==> src/rtl/alu_result_stage.sv <==
// ALU result stage: a two-entry skid buffer that registers ALU results
// and keeps the architectural NZCV flags, a sticky overflow bit and a
// commit counter. All architectural state updates only when a result
// leaves the stage (out_valid && out_ready).
module alu_result_stage #(
  parameter int M = 5
) (
  input  logic         clk,
  input  logic         rst,
  input  logic         in_valid,
  output logic         in_ready,
  input  logic [M-1:0] in_y,
  input  logic [3:0]   in_flags,
  input  logic [2:0]   in_op,
  input  logic         in_flag_we,
  output logic         out_valid,
  input  logic         out_ready,
  output logic [M-1:0] out_y,
  output logic [3:0]   out_flags,
  output logic [2:0]   out_op,
  output logic [3:0]   flags_q,
  output logic         sticky_v,
  input  logic         clear_sticky,
  output logic [7:0]   commit_count
);

  logic         accept;
  logic         commit;
  logic         main_free;
  logic         main_we;
  logic         skid_full;
  logic         skid_full_next;
  logic [M-1:0] skid_y;
  logic [3:0]   skid_flags;
  logic [2:0]   skid_op;
  logic         skid_we;

  assign accept    = in_valid && in_ready;
  assign commit    = out_valid && out_ready;
  assign main_free = !out_valid || commit;

  // Skid occupancy for the next cycle; in_ready is registered from this so
  // it never sees out_ready combinationally.
  always_comb begin
    skid_full_next = skid_full;
    if (main_free) begin
      skid_full_next = skid_full && accept;
    end else if (accept) begin
      skid_full_next = 1'b1;
    end
  end

  // Main and skid registers: the main register refills from the skid entry
  // first so ordering is preserved, otherwise directly from the input.
  always_ff @(posedge clk or posedge rst) begin
    if (rst) begin
      out_valid  <= 1'b0;
      out_y      <= '0;
      out_flags  <= '0;
      out_op     <= '0;
      main_we    <= 1'b0;
      skid_full  <= 1'b0;
      skid_y     <= '0;
      skid_flags <= '0;
      skid_op    <= '0;
      skid_we    <= 1'b0;
      in_ready   <= 1'b1;
    end else begin
      skid_full <= skid_full_next;
      in_ready  <= !skid_full_next;
      if (main_free) begin
        if (skid_full) begin
          out_valid <= 1'b1;
          out_y     <= skid_y;
          out_flags <= skid_flags;
          out_op    <= skid_op;
          main_we   <= skid_we;
          if (accept) begin
            skid_y     <= in_y;
            skid_flags <= in_flags;
            skid_op    <= in_op;
            skid_we    <= in_flag_we;
          end
        end else begin
          out_valid <= accept;
          if (accept) begin
            out_y     <= in_y;
            out_flags <= in_flags;
            out_op    <= in_op;
            main_we   <= in_flag_we;
          end
        end
      end else if (accept) begin
        skid_y     <= in_y;
        skid_flags <= in_flags;
        skid_op    <= in_op;
        skid_we    <= in_flag_we;
      end
    end
  end

  // Architectural state driven by commits; a V=1 commit beats clear_sticky.
  always_ff @(posedge clk or posedge rst) begin
    if (rst) begin
      flags_q      <= '0;
      sticky_v     <= 1'b0;
      commit_count <= '0;
    end else begin
      if (commit) begin
        commit_count <= commit_count + 8'd1;
        if (main_we) begin
          flags_q <= out_flags;
        end
      end
      if (commit && out_flags[0]) begin
        sticky_v <= 1'b1;
      end else if (clear_sticky) begin
        sticky_v <= 1'b0;
      end
    end
  end

endmodule
==> config.mk <==
export PLATFORM = asap7
export DESIGN_NAME = alu_result_stage
export DESIGN_NICKNAME = d
export VERILOG_FILES = /design/src/rtl/alu_result_stage.sv
export SDC_FILE = /design/constraint.sdc
export NUM_CORES = 1
export LEC_CHECK = 0
export BUFFER_PORTS_ARGS = -buffer_cell BUFx2_ASAP7_75t_R
export CAP_MARGIN = 20
export CELL_PAD_IN_SITES_DETAIL_PLACEMENT = 0
export CELL_PAD_IN_SITES_GLOBAL_PLACEMENT = 1
export CORE_ASPECT_RATIO = 0.5
export CORE_MARGIN = 1.5
export CORE_UTILIZATION = 46
export CORNER = TC
export CTS_BUF_LIST = BUFx2_ASAP7_75t_R
export DETAILED_ROUTE_END_ITERATION = 8
export PLACE_DENSITY_LB_ADDON = 0.25
export SYNTH_ARGS = -nofsm -noshare
export SYNTH_HDL_FRONTEND = slang
export SYNTH_SLANG_ARGS = --single-unit
==> constraint.sdc <==
# times in ps, capacitances in fF
create_clock -name clk -period 290 [get_ports clk]
set_clock_uncertainty 15 [all_clocks]
set_input_delay 29 -clock clk [delete_from_list [all_inputs] [get_ports clk]]
set_output_delay 29 -clock clk [all_outputs]
set_load 3 [all_outputs]
Word level (Yosys, flattened, before mapping)

Cells that the tools add are included.

Bits in registers: 42
Bits of input ports: 18
Output and inout port bits: 27
Word-level logic and storage cells: 52

Add/sub/neg operators: 1
Eq/ne operators: 1
Mux-type cells: 25
Reductions and logical operators: 11

Operators with widths:

| operator                                               | number |
|---|---|
| two-way mux 5 bit                                      | 5 |
| two-way mux 4 bit                                      | 5 |
| two-way mux 3 bit                                      | 5 |
| two-way mux 1 bit                                      | 10 |
| adder 8 x 1 -> 8 bit (second input constant)           | 1 |
| logical AND 1 bit                                      | 4 |
| AND reduction 2 bit                                    | 2 |
| nonzero test 2 bit                                     | 2 |
| logical NOT 1 bit                                      | 2 |
| inequality test 2 x 1 -> 1 bit (second input constant) | 1 |
| logical OR 1 bit                                       | 1 |

Depth between registers and ports, before layout

Gate-level depths: netlist (run 1).

Depth in word-level cells: 4
Gate-level depth with buffers: 6
Gate-level depth less buffers: 4

Worst setup path after synthesis (run 1)

OpenSTA, ideal clock, no wires.

Path type: reg2reg
Start: register out_valid
End: register skid_op[0]
Arrival: 225.3 ps
Required time: 256.2 ps
Path slack: 30.9 ps
Cell stages (with the launch flop): 7
Buffers on the path: 2
Path through: DFFASRHQNx1 > OA21x2 > OR3x1 > BUFx3 > BUFx4f > NAND2x1 > OA21x2

Longest elaborated chain between the ends: 3

Ends and longest elaborated chain:

| item                                                                          | RTL line | text |
|---|---|---|
| start: declaration                                                            | 16       | `output logic out_valid,` |
| start signal: assignment                                                      | 85       | `out_valid <= accept;` |
| logical NOT 1 bit or logical AND 1 bit (tied branches)                        | 40, 39   |  |
| logical OR 1 bit *                                                            | 40       | `assign main_free = !out_valid \|\| commit;` |
| inequality test 2 x 1 -> 1 bit (no line) or two-way mux 3 bit (tied branches) | --       |  |
| end signal: assignment                                                        | 81       | `skid_op <= in_op;` |
| end signal: assignment                                                        | 96       | `skid_op <= in_op;` |
| end: declaration                                                              | 35       | `logic [2:0] skid_op;` |

Every way passes the cells marked *; elsewhere a longest branch is shown, timed or not.
A chain may end at the register's enable or synchronous reset.

Worst setup path in the final report (run 1)

Start: register out_valid
End: register skid_y[1]

Longest elaborated chain between the ends: 3

Ends and longest elaborated chain:

| item                                                                          | RTL line | text |
|---|---|---|
| logical NOT 1 bit or logical AND 1 bit (tied branches)                        | 40, 39   |  |
| logical OR 1 bit *                                                            | 40       |  |
| inequality test 2 x 1 -> 1 bit (no line) or two-way mux 5 bit (tied branches) | --       |  |
| end signal: assignment                                                        | 79       | `skid_y <= in_y;` |
| end signal: assignment                                                        | 94       | `skid_y <= in_y;` |
| end: declaration                                                              | 33       | `logic [M-1:0] skid_y;` |

Marks and branches as above.

==> run_summary.xml, run 1 <==
<?xml version="1.0" encoding="UTF-8"?>
<metrics>
  <group name="detailed_routing">
    <metric name="route.m4.wl" unit="µm">46</metric>
    <metric name="wl" unit="µm">562</metric>
    <metric name="avgViaCountPerCell" unit="">5.92</metric>
    <metric name="detailroute.via_count" unit="">2121</metric>
    <metric name="detailedRoute.firstIterationViolations" unit="">10</metric>
    <metric name="detail_route.wl_per_cell" unit="µm">1.57</metric>
    <metric name="wl_m3" unit="µm">271</metric>
    <metric name="remaining_drc_errors" unit="">0</metric>
    <metric name="final_antenna_net_count" unit="">0</metric>
    <metric name="drt-pass1-iter-count" unit="">4</metric>
    <metric name="route.layer.m2.wl" unit="µm">223</metric>
  </group>
  <group name="critical_path">
    <metric name="worst_path_dominant_cell_family" unit="">flip-flops</metric>
    <metric name="timing.critical_path.mode_cell" unit="">OA21x2</metric>
    <metric name="worstSetupPathType" unit="">register to register</metric>
    <metric name="standard_cell_with_the_maximum_stage_delay_on_the_critical_path" unit="">DFFASRHQNx1</metric>
    <metric name="cp_cell_sequence" unit="">OA21x2 -&gt; OR3x1 -&gt; BUFx6f -&gt; NAND2x1 -&gt; OA21x2</metric>
    <metric name="critical_path_required" unit="ps">313</metric>
    <metric name="cp_slowest_stage_delay" unit="ps">85</metric>
    <metric name="critPathArrivalTime" unit="ps">288</metric>
    <metric name="timing.critical_path.to_type" unit="">register</metric>
    <metric name="number_of_buffers_and_inverters_on_the_critical_path" unit="">1</metric>
    <metric name="timing.critical_path.from_type" unit="">register</metric>
    <metric name="path_max_fanout" unit="">27</metric>
  </group>
  <group name="power">
    <metric name="power_leakage" unit="nW">24.4</metric>
    <metric name="power.density" unit="nW/µm²">22800</metric>
    <metric name="worst_ir_drop_vdd" unit="mV">10.7</metric>
    <metric name="total_power" unit="mW">0.878</metric>
  </group>
  <group name="final_layout">
    <metric name="design.final.nets" unit="">337</metric>
    <metric name="final-seq-area" unit="µm²">15.9</metric>
    <metric name="post-route-cell-area" unit="µm²">38.5</metric>
    <metric name="relative_area_change_from_synthesis_to_final_layout" unit="%">30.4</metric>
    <metric name="final_cells" unit="">358</metric>
    <metric name="fraction_of_layout_instances_using_a_drive_strength_above_1" unit="">0.412</metric>
    <metric name="fillerInstances" unit="">369</metric>
    <metric name="top_library_cells_by_usage_in_the_layout_fill_and_taps_aside" unit="">84 x BUFx2, 42 x DFFASRHQNx1, 42 x TIEHIx1</metric>
    <metric name="most_common_cell_after_layout_fill_and_taps_aside" unit="">BUFx2</metric>
    <metric name="multi_input_comb_area" unit="µm²">11.4</metric>
    <metric name="insertedDiodeCount" unit="">0</metric>
  </group>
  <group name="sta">
    <metric name="report.final.setup_viol" unit="">0</metric>
    <metric name="min_period_over_period" unit="">0.913</metric>
    <metric name="setup_total_negative_slack" unit="ps">0</metric>
    <metric name="slew_violations" unit="">0</metric>
    <metric name="worst_pin_slew" unit="ps">139</metric>
    <metric name="finalHoldViolCount" unit="">0</metric>
    <metric name="slew_headroom" unit="">0.567</metric>
    <metric name="rsz0062_at_grt" unit="">no</metric>
    <metric name="max_freq" unit="MHz">3780</metric>
    <metric name="final.min_clock_period" unit="ps">265</metric>
    <metric name="final_worst_slack" unit="ps">25.1</metric>
  </group>
  <group name="global_routing">
    <metric name="globalRoute.totalOverflow" unit="">0</metric>
    <metric name="grt_max_degree" unit="">28</metric>
    <metric name="via_count_of_the_first_global_routing_pass" unit="">2035</metric>
    <metric name="grt_usage" unit="">0.0573</metric>
    <metric name="grt_first_pass_wirelength" unit="µm">951</metric>
  </group>
  <group name="logic_synthesis">
    <metric name="yosys_register_bits" unit="">42</metric>
    <metric name="syn-mean-instance-area" unit="µm²">0.150</metric>
    <metric name="netlist-cell-type-count" unit="">20</metric>
    <metric name="mappedNetlistArea" unit="µm²">29.5</metric>
    <metric name="yosys.area_share.simple" unit="">0.213</metric>
    <metric name="post_synthesis_cell_count" unit="">197</metric>
    <metric name="synth-compound-area-share" unit="">0.134</metric>
    <metric name="main_combinational_cell_family_by_area_after_synthesis" unit="">simple AND/OR/NAND/NOR gates</metric>
    <metric name="yosys.area_share.xor_xnor" unit="">0.0390</metric>
    <metric name="fraction_of_the_mapped_netlist_area_in_adder_cells" unit="">0</metric>
    <metric name="ys_seq_area_frac" unit="">0.539</metric>
    <metric name="ys.warnings.count" unit="">1</metric>
  </group>
  <group name="place">
    <metric name="dp_worst_setup_slack" unit="ps">33.3</metric>
    <metric name="dpl.hpwl" unit="µm">397</metric>
    <metric name="numPlacedInstances" unit="">317</metric>
    <metric name="routabilityCongestion" unit="">0.498</metric>
    <metric name="portBuffers" unit="">44</metric>
    <metric name="post_dp_cell_area" unit="µm²">35.5</metric>
  </group>
  <group name="floorplanning">
    <metric name="floorplan.initialDensity" unit="">0.485</metric>
    <metric name="die_y" unit="µm">8.67</metric>
    <metric name="die_w" unit="µm">14.3</metric>
    <metric name="io_pins" unit="">45</metric>
    <metric name="die_area" unit="µm²">124</metric>
    <metric name="core_region_area" unit="µm²">60.9</metric>
    <metric name="core.rowCount" unit="">20</metric>
  </group>
  <group name="cts">
    <metric name="worstSkewPairLatency" unit="ps">54</metric>
    <metric name="cts_sinks" unit="">42</metric>
    <metric name="post-cts-setup-buffer-count" unit="">0</metric>
    <metric name="cts.root.buffer_cell" unit="">BUFx2</metric>
    <metric name="tritoncts" unit="">built</metric>
    <metric name="clkSlewWorstSetupHoldPaths" unit="ps">36</metric>
    <metric name="total_clock_buffers_created_by_cts" unit="">5</metric>
    <metric name="cts_htree_levels" unit="">2</metric>
    <metric name="max-clock-path-buffers" unit="">2</metric>
  </group>
  <group name="worst_hold_path">
    <metric name="hold_path_class" unit="">input port to register</metric>
  </group>
  <group name="flow_run">
    <metric name="timing.max_cap.violations" unit="">0</metric>
  </group>
  <group name="status">
    <metric name="run_status" unit="">finished clean</metric>
  </group>
</metrics>
what timing repair did:
| item | 4_1_cts | 5_1_grt |
|---|---|---|
| hold endpoints to repair | 54 | 0 |
| hold buffers | 35 | 0 |
| resized for setup | 0 | 0 |
synthesized netlist by cell type:
cell type,count,share of area
TIEHIx1,1,0.0015
NOR2x1,15,0.044
NAND2x1,18,0.053
BUFx3,1,0.0030
BUFx2,7,0.017
OAI22x1,1,0.0049
XNOR2x2,5,0.027
INVx2,1,0.0020
BUFx4f,1,0.0039
OR2x2,2,0.0059
OR3x1,3,0.0089
AND3x1,1,0.0030
XNOR2x1,2,0.012
DFFASRHQNx1,42,0.54
OR4x1,14,0.048
INVx1,32,0.047
AND2x2,14,0.041
OA21x2,19,0.066
OR5x1,2,0.0079
OAI21x1,16,0.063
final timing paths:
path,from,to,slack [ps],cells after the start
worst max register to register,out_valid,skid_y[1],25,5
worst min-delay path,in_op[1],out_op[1],5,5
min in group asynchronous,rst,commit_count[7],12,4
worst min register to register,out_y[3],out_y[3],39,1
max in group asynchronous,rst,skid_y[4],164,5
worst max-delay path,out_valid,skid_y[1],25,5
layer usage:
layer / track usage / share of wire / vias up
M5: 0.0160 / 0.037 / 2
M1: - / - / 818
M2: 0.129 / 0.40 / 1168
M3: 0.112 / 0.48 / 104
M7: 0 / 0 / -
M6: 0 / 0 / 0
M4: 0.0231 / 0.082 / 29
power by group:
group          switching [mW]  total [mW]  internal (mW)
Combinational           0.231       0.437          0.206
Clock                  0.0519      0.0706         0.0187
Sequential             0.0698       0.371          0.301
cells by family after synthesis:
logic type | Yosys count
AO/OA/AOI/OAI | 36
XOR/XNOR | 7
buffers and inverters | 42
flip-flops | 42
other | 1
AND/OR/NAND/NOR | 69
stage by stage:
step / util / hold slack [ps]
after floorplan: - / 8.73
after global placement: 0.583 / 26.9
after detailed placement: 0.583 / 27.1
after CTS: 0.632 / 3.60
after global routing: 0.632 / 2.63
final: 0.632 / 5.46
sequential cells by signal (all words and copies together), names as in the netlist:
register and cells:
skid_we 1, skid_flags 4, out_flags 4, skid_full 1, in_ready 1, skid_y 5
commit_count 8, out_valid 1, skid_op 3, out_op 3, main_we 1, sticky_v 1
out_y 5, flags_q 4
worst min-delay path: cells and delay by family:
kind,cells,cell delay [ps]
buffers and inverters,2,33
AOI/OAI and AO/OA,1,7
and+or+nand+nor,2,25
area by class of cell:
cell class	instances	area share
clock buffers	5	0.00947
clock inverters	1	0.00151
inverters	33	0.0382
multi-input cells	112	0.296
flip-flops and latches	42	0.413
well taps	40	0.0303
tie cells	42	0.0477
repair buffers	83	0.163
(Power assumes the default switching activity.)
==> inputs of run 2 (changes only) <==
--- a/config.mk
+++ b/config.mk
@@ -15,6 +15,7 @@
 export CORNER = TC
 export CTS_BUF_LIST = BUFx2_ASAP7_75t_R
 export DETAILED_ROUTE_END_ITERATION = 8
+export GPL_TIMING_DRIVEN = 0
 export PLACE_DENSITY_LB_ADDON = 0.25
 export SYNTH_ARGS = -nofsm -noshare
 export SYNTH_HDL_FRONTEND = slang
==> run_summary.xml, run 2 (synthesis gave the netlist of run 1 again) <==
<?xml version="1.0" encoding="UTF-8"?>
<metrics>
  <group name="critical_path">
    <metric name="number_of_buffers_and_inverters_on_the_critical_path" unit="">2</metric>
    <metric name="timing.critical_path.from_type" unit="">register</metric>
    <metric name="timing.critical_path.mode_cell" unit="">OA21x2</metric>
    <metric name="timing.critical_path.to_type" unit="">register</metric>
    <metric name="path_max_fanout" unit="">10</metric>
    <metric name="critical_path_required" unit="ps">312</metric>
    <metric name="timing.critical_path.from" unit="">out_valid</metric>
    <metric name="cp_cell_sequence" unit="">OA21x2 -&gt; OR3x1 -&gt; BUFx3 -&gt; BUFx4f -&gt; NAND2x1 -&gt; OA21x2</metric>
    <metric name="critPathArrivalTime" unit="ps">304</metric>
    <metric name="standard_cell_with_the_maximum_stage_delay_on_the_critical_path" unit="">DFFASRHQNx1</metric>
    <metric name="cp_slowest_stage_delay" unit="ps">80</metric>
    <metric name="worstSetupPathType" unit="">register to register</metric>
    <metric name="reg2reg_from" unit="">out_valid</metric>
    <metric name="worst_path_dominant_cell_family" unit="">flip-flops</metric>
  </group>
  <group name="final_layout">
    <metric name="largest_register_ffs" unit="">8</metric>
    <metric name="relative_area_change_from_synthesis_to_final_layout" unit="%">33.2</metric>
    <metric name="final_cells" unit="">368</metric>
    <metric name="top_library_cells_by_usage_in_the_layout_fill_and_taps_aside" unit="">93 x BUFx2, 42 x DFFASRHQNx1, 42 x TIEHIx1</metric>
    <metric name="fraction_of_layout_instances_using_a_drive_strength_above_1" unit="">0.430</metric>
    <metric name="largestRegisters" unit="">commit_count (8), out_y (5), skid_y (5)</metric>
    <metric name="max_flop_register" unit="">commit_count</metric>
    <metric name="design.final.nets" unit="">347</metric>
    <metric name="most_common_cell_after_layout_fill_and_taps_aside" unit="">BUFx2</metric>
    <metric name="post-route-cell-area" unit="µm²">39.3</metric>
    <metric name="insertedDiodeCount" unit="">0</metric>
  </group>
  <group name="global_routing">
    <metric name="grt_max_degree" unit="">30</metric>
    <metric name="grt_first_pass_wirelength" unit="µm">954</metric>
    <metric name="via_count_of_the_first_global_routing_pass" unit="">2028</metric>
    <metric name="grt_usage" unit="">0.0594</metric>
    <metric name="globalRoute.totalOverflow" unit="">0</metric>
  </group>
  <group name="sta">
    <metric name="finalHoldViolCount" unit="">0</metric>
    <metric name="max_freq" unit="MHz">3560</metric>
    <metric name="report.final.setup_viol" unit="">0</metric>
    <metric name="slew_headroom" unit="">0.814</metric>
    <metric name="min_period_over_period" unit="">0.969</metric>
    <metric name="rsz0062_at_grt" unit="">no</metric>
    <metric name="final.min_clock_period" unit="ps">281</metric>
    <metric name="worst_hold_slack" unit="ps">5.01</metric>
    <metric name="slew_violations" unit="">0</metric>
    <metric name="setup_total_negative_slack" unit="ps">0</metric>
    <metric name="worst_pin_slew" unit="ps">59.5</metric>
  </group>
  <group name="worst_hold_path">
    <metric name="hold_path_class" unit="">input port to register</metric>
    <metric name="min_from" unit="">in_y[3]</metric>
  </group>
  <group name="cts">
    <metric name="cts-resized-gates" unit="">0</metric>
    <metric name="worstSkewPairLatency" unit="ps">54</metric>
    <metric name="cts_htree_levels" unit="">2</metric>
    <metric name="total_clock_buffers_created_by_cts" unit="">5</metric>
    <metric name="max-clock-path-buffers" unit="">2</metric>
    <metric name="clkSlewWorstSetupHoldPaths" unit="ps">35</metric>
    <metric name="cts.root.buffer_cell" unit="">BUFx2</metric>
    <metric name="cts_sinks" unit="">42</metric>
    <metric name="tritoncts" unit="">built</metric>
  </group>
  <group name="floorplanning">
    <metric name="floorplan.initialDensity" unit="">0.485</metric>
    <metric name="die_area" unit="µm²">124</metric>
    <metric name="core.rowCount" unit="">20</metric>
    <metric name="die_w" unit="µm">14.3</metric>
    <metric name="die_y" unit="µm">8.67</metric>
    <metric name="core_region_area" unit="µm²">60.9</metric>
    <metric name="io_pins" unit="">45</metric>
  </group>
  <group name="place">
    <metric name="numPlacedInstances" unit="">323</metric>
    <metric name="portBuffers" unit="">44</metric>
    <metric name="post_dp_cell_area" unit="µm²">36.0</metric>
    <metric name="dpl.hpwl" unit="µm">426</metric>
    <metric name="routabilityCongestion" unit="">0.494</metric>
  </group>
  <group name="detailed_routing">
    <metric name="detailroute.via_count" unit="">2162</metric>
    <metric name="detail_route.wl_per_cell" unit="µm">1.60</metric>
    <metric name="detailedRoute.firstIterationViolations" unit="">27</metric>
    <metric name="remaining_drc_errors" unit="">0</metric>
    <metric name="wl" unit="µm">589</metric>
    <metric name="final_antenna_net_count" unit="">0</metric>
    <metric name="avgViaCountPerCell" unit="">5.88</metric>
    <metric name="drt-pass1-iter-count" unit="">2</metric>
  </group>
  <group name="power">
    <metric name="worst_ir_drop_vdd" unit="mV">13.1</metric>
    <metric name="power.density" unit="nW/µm²">22700</metric>
    <metric name="power_leakage" unit="nW">25.3</metric>
  </group>
  <group name="flow_run">
    <metric name="timing.max_cap.violations" unit="">0</metric>
  </group>
  <group name="status">
    <metric name="run_status" unit="">finished clean</metric>
  </group>
</metrics>
run 2: cell count changes in the layout (fill, tap and decap cells not counted):
cell     delta
BUFx6f      -3
BUFx4f      +1
BUFx2       +9
BUFx3       +2
BUFx16f     +1
run 2: path summary, 6_finish.rpt:
check | end | slack, ps | cells after the start
min in group asynchronous | commit_count[0] | 12 | 5
hold reg to reg | out_op[1] | 39 | 1
setup reg to reg | skid_op[2] | 9 | 6
setup / recovery | skid_op[2] | 9 | 6
hold / removal | out_y[3] | 5 | 5
max in group asynchronous | out_y[1] | 186 | 6
run 2: what timing repair did:
action | in CTS | in global routing
setup endpoints to repair | 0 | 6
setup buffers | 0 | 2
endpoints found under the hold margin | 42 | 0
hold buffers | 37 | 0
run 2: worst register-to-register path, stage by stage, from the launching register on:
cell         delay (ps)
DFFASRHQNx1          80
OA21x2               35
OR3x1                31
BUFx3                30
BUFx4f               35
NAND2x1              15
OA21x2               24
run 2: area by class of cell:
class | instances | area, µm²
tap | 40 | 1.17
buffer | 9 | 0.714
multi-input combinational | 112 | 11.4
clock inverter | 1 | 0.0583
timing repair buffer | 84 | 6.40
clock buffer | 5 | 0.365
sequential | 42 | 15.9
tie | 42 | 1.84
fill | 334 | 21.6
inverter | 33 | 1.47
run 2: report_power, final:
group | switching [mW] | leakage [nW] | internal [mW] | total, mW
combinational | 0.239 | 17.3 | 0.215 | 0.454
clock | 0.0505 | 0.392 | 0.0186 | 0.0691
sequential | 0.0674 | 7.64 | 0.301 | 0.369
run 2: layer usage:
| layer | track usage | vias up | wire [µm] |
|---|---|---|---|
| M7 | 0 | - | 0 |
| M5 | 0.0227 | 0 | 28 |
| M6 | 0 | 0 | 0 |
| M1 | - | 839 | - |
| M3 | 0.114 | 120 | 276 |
| M2 | 0.129 | 1169 | 233 |
| M4 | 0.0259 | 34 | 51 |
run 2: metrics by stage:
step	utilization	power, mW	setup WS [ps]
after global placement	0.586	0.807	16.3
after floorplan	-	0.707	30.9
final	0.645	0.891	8.87
after CTS	0.643	0.893	4.23
after detailed placement	0.591	0.815	12.0
after global routing	0.645	0.925	1.05
==> inputs of run 3 (changes only) <==
--- a/config.mk
+++ b/config.mk
@@ -16,7 +16,7 @@
 export CTS_BUF_LIST = BUFx2_ASAP7_75t_R
 export DETAILED_ROUTE_END_ITERATION = 8
 export GPL_TIMING_DRIVEN = 0
-export PLACE_DENSITY_LB_ADDON = 0.25
+export PLACE_DENSITY = 0.89
 export SYNTH_ARGS = -nofsm -noshare
 export SYNTH_HDL_FRONTEND = slang
 export SYNTH_SLANG_ARGS = --single-unit
==> run_summary.xml, run 3 (synthesis gave the netlist of run 1 again) <==
<?xml version="1.0" encoding="UTF-8"?>
<metrics>
  <group name="status">
    <metric name="run_status" unit="">finished clean</metric>
  </group>
  <group name="power">
    <metric name="power.switching" unit="mW">0.361</metric>
    <metric name="worst_ir_drop_vdd" unit="mV">10.2</metric>
    <metric name="sw_frac_of_total" unit="">0.401</metric>
    <metric name="power.share.sequential" unit="">0.412</metric>
    <metric name="clock_power_share" unit="">0.086</metric>
    <metric name="comb_power_share" unit="">0.502</metric>
    <metric name="power.density" unit="nW/µm²">22800</metric>
    <metric name="power_leakage" unit="nW">25.4</metric>
    <metric name="power_report.internal_total" unit="mW">0.539</metric>
  </group>
  <group name="global_routing">
    <metric name="globalRoute.totalOverflow" unit="">0</metric>
    <metric name="grt_max_degree" unit="">31</metric>
    <metric name="grt_usage" unit="">0.0602</metric>
    <metric name="via_count_of_the_first_global_routing_pass" unit="">2091</metric>
    <metric name="grt_first_pass_wirelength" unit="µm">987</metric>
  </group>
  <group name="critical_path">
    <metric name="r2r-end" unit="">skid_op[2]</metric>
    <metric name="timing.critical_path.to_type" unit="">register</metric>
    <metric name="cp_slowest_stage_delay" unit="ps">81</metric>
    <metric name="critical_path_required" unit="ps">315</metric>
    <metric name="number_of_buffers_and_inverters_on_the_critical_path" unit="">2</metric>
    <metric name="critPathArrivalTime" unit="ps">304</metric>
    <metric name="timing.critical_path.from_type" unit="">register</metric>
    <metric name="reg2regPathDepth" unit="">6</metric>
    <metric name="worst_path_dominant_cell_family" unit="">flip-flops</metric>
    <metric name="cp_cell_sequence" unit="">OA21x2 -&gt; OR3x1 -&gt; BUFx3 -&gt; BUFx4f -&gt; NAND2x1 -&gt; OA21x2</metric>
    <metric name="timing.critical_path.mode_cell" unit="">OA21x2</metric>
    <metric name="worstSetupPathType" unit="">register to register</metric>
    <metric name="reg2reg_from" unit="">out_valid</metric>
    <metric name="worst_reg_to_reg_setup_slack" unit="ps">11</metric>
    <metric name="standard_cell_with_the_maximum_stage_delay_on_the_critical_path" unit="">DFFASRHQNx1</metric>
    <metric name="path_max_fanout" unit="">10</metric>
  </group>
  <group name="detailed_routing">
    <metric name="detailroute.via_count" unit="">2148</metric>
    <metric name="detail_route.wl_per_cell" unit="µm">1.60</metric>
    <metric name="remaining_drc_errors" unit="">0</metric>
    <metric name="detailedRoute.firstIterationViolations" unit="">29</metric>
    <metric name="final_antenna_net_count" unit="">0</metric>
    <metric name="drt-pass1-iter-count" unit="">3</metric>
    <metric name="wl" unit="µm">589</metric>
    <metric name="avgViaCountPerCell" unit="">5.82</metric>
  </group>
  <group name="final_layout">
    <metric name="insertedDiodeCount" unit="">0</metric>
    <metric name="multi_input_comb_area" unit="µm²">11.4</metric>
    <metric name="relative_area_change_from_synthesis_to_final_layout" unit="%">33.4</metric>
    <metric name="largestRegisters" unit="">commit_count (8), out_y (5), skid_y (5)</metric>
    <metric name="fraction_of_layout_instances_using_a_drive_strength_above_1" unit="">0.432</metric>
    <metric name="top_library_cells_by_usage_in_the_layout_fill_and_taps_aside" unit="">93 x BUFx2, 42 x DFFASRHQNx1, 42 x TIEHIx1</metric>
    <metric name="largest_register_ffs" unit="">8</metric>
    <metric name="post-route-util" unit="">0.646</metric>
    <metric name="design.final.nets" unit="">346</metric>
    <metric name="most_common_cell_after_layout_fill_and_taps_aside" unit="">BUFx2</metric>
    <metric name="fillerInstances" unit="">342</metric>
    <metric name="final-seq-area" unit="µm²">15.9</metric>
    <metric name="max_flop_register" unit="">commit_count</metric>
  </group>
  <group name="floorplanning">
    <metric name="core_region_area" unit="µm²">60.9</metric>
    <metric name="io_pins" unit="">45</metric>
    <metric name="floorplan.initialDensity" unit="">0.485</metric>
    <metric name="die_area" unit="µm²">124</metric>
    <metric name="die_w" unit="µm">14.3</metric>
    <metric name="die_y" unit="µm">8.67</metric>
    <metric name="core.rowCount" unit="">20</metric>
  </group>
  <group name="sta">
    <metric name="finalHoldViolCount" unit="">0</metric>
    <metric name="setup_total_negative_slack" unit="ps">0</metric>
    <metric name="min_period_over_period" unit="">0.963</metric>
    <metric name="worst_hold_slack" unit="ps">3.97</metric>
    <metric name="worst_pin_slew" unit="ps">58.7</metric>
    <metric name="report.final.setup_viol" unit="">0</metric>
    <metric name="rsz0062_at_grt" unit="">no</metric>
    <metric name="slew_headroom" unit="">0.817</metric>
    <metric name="max_freq" unit="MHz">3580</metric>
    <metric name="final.min_clock_period" unit="ps">279</metric>
    <metric name="slew_violations" unit="">0</metric>
  </group>
  <group name="place">
    <metric name="routabilityCongestion" unit="">0.498</metric>
    <metric name="dpl.hpwl" unit="µm">423</metric>
    <metric name="portBuffers" unit="">44</metric>
  </group>
  <group name="cts">
    <metric name="total_clock_buffers_created_by_cts" unit="">5</metric>
    <metric name="cts.root.buffer_cell" unit="">BUFx2</metric>
    <metric name="cts_sinks" unit="">42</metric>
    <metric name="tritoncts" unit="">built</metric>
    <metric name="max-clock-path-buffers" unit="">2</metric>
    <metric name="clkSlewWorstSetupHoldPaths" unit="ps">37</metric>
    <metric name="cts-resized-gates" unit="">0</metric>
    <metric name="cts_htree_levels" unit="">2</metric>
    <metric name="worstSkewPairLatency" unit="ps">56</metric>
  </group>
  <group name="flow_run">
    <metric name="timing.max_cap.violations" unit="">0</metric>
  </group>
  <group name="worst_hold_path">
    <metric name="hold_path_class" unit="">input port to register</metric>
    <metric name="min_from" unit="">in_y[1]</metric>
    <metric name="hold_end" unit="">out_y[1]</metric>
    <metric name="timing.hold.worst_path_depth" unit="">5</metric>
  </group>
</metrics>
## run 3: cell count changes in the layout (fill, tap and decap cells not counted), sizes merged
cell	previous run	this run
INV	34	35
## run 3: through the flow
step	worst slack (ps)	power (mW)	cell area [µm²]	cells
after floorplan	30.9	0.707	31.3	238
after global placement	14.5	0.806	35.7	322
after detailed placement	13.3	0.815	36.0	323
after CTS	8.35	0.899	39.2	367
after global routing	3.35	0.934	39.4	369
final	10.6	0.899	39.4	369
## run 3: layout make-up
cell class | instances | share of cell area
flip-flops and latches | 42 | 0.404
multi-input cells | 112 | 0.289
repair buffers | 83 | 0.161
tie cells | 42 | 0.0466
inverters | 33 | 0.0374
well taps | 40 | 0.0296
plain buffers | 9 | 0.0181
clock buffers | 6 | 0.0111
clock inverters | 2 | 0.00296
## run 3: power groups by stage
stage                     logic [mW]  clock network (mW)  registers [mW]
after floorplan                0.339                   0           0.369
after global placement         0.431                   0           0.375
after detailed placement       0.438                   0           0.377
after CTS                      0.450              0.0782           0.371
after global routing           0.475              0.0829           0.376
final                          0.451              0.0778           0.370
## run 3: routing by layer
metal | global-route usage | routed length (µm)
M2 | 0.134 | 230
M3 | 0.120 | 292
M4 | 0.0187 | 45
M5 | 0.0204 | 21
M6 | 0 | 0
M7 | 0 | 0
## run 3: how the worst max path moves through the flow
stage | cells past startpoint | endpoint | slack [ps] | from
after CTS | 6 | skid_op[2] | 8 | out_valid
after floorplan | 6 | skid_op[0] | 31 | out_valid
after global placement | 5 | out_y[0] | 14 | skid_full
after global routing | 5 | out_y[0] | 3 | skid_full
after detailed placement | 5 | out_y[0] | 13 | skid_full
final | 6 | skid_op[2] | 11 | out_valid
## run 3: worst min-delay path, cell delays in order
cell	delay (ps)
BUFx2	15
BUFx2	18
NOR2x1	8
OR4x1	17
OAI21x1	7
## run 3: repair_timing
| action | CTS | global route |
|---|---|---|
| endpoints found under the hold margin | 41 | 0 |
| setup buffers | 0 | 2 |
| setup endpoints to repair | 0 | 1 |
| hold buffers | 36 | 0 |
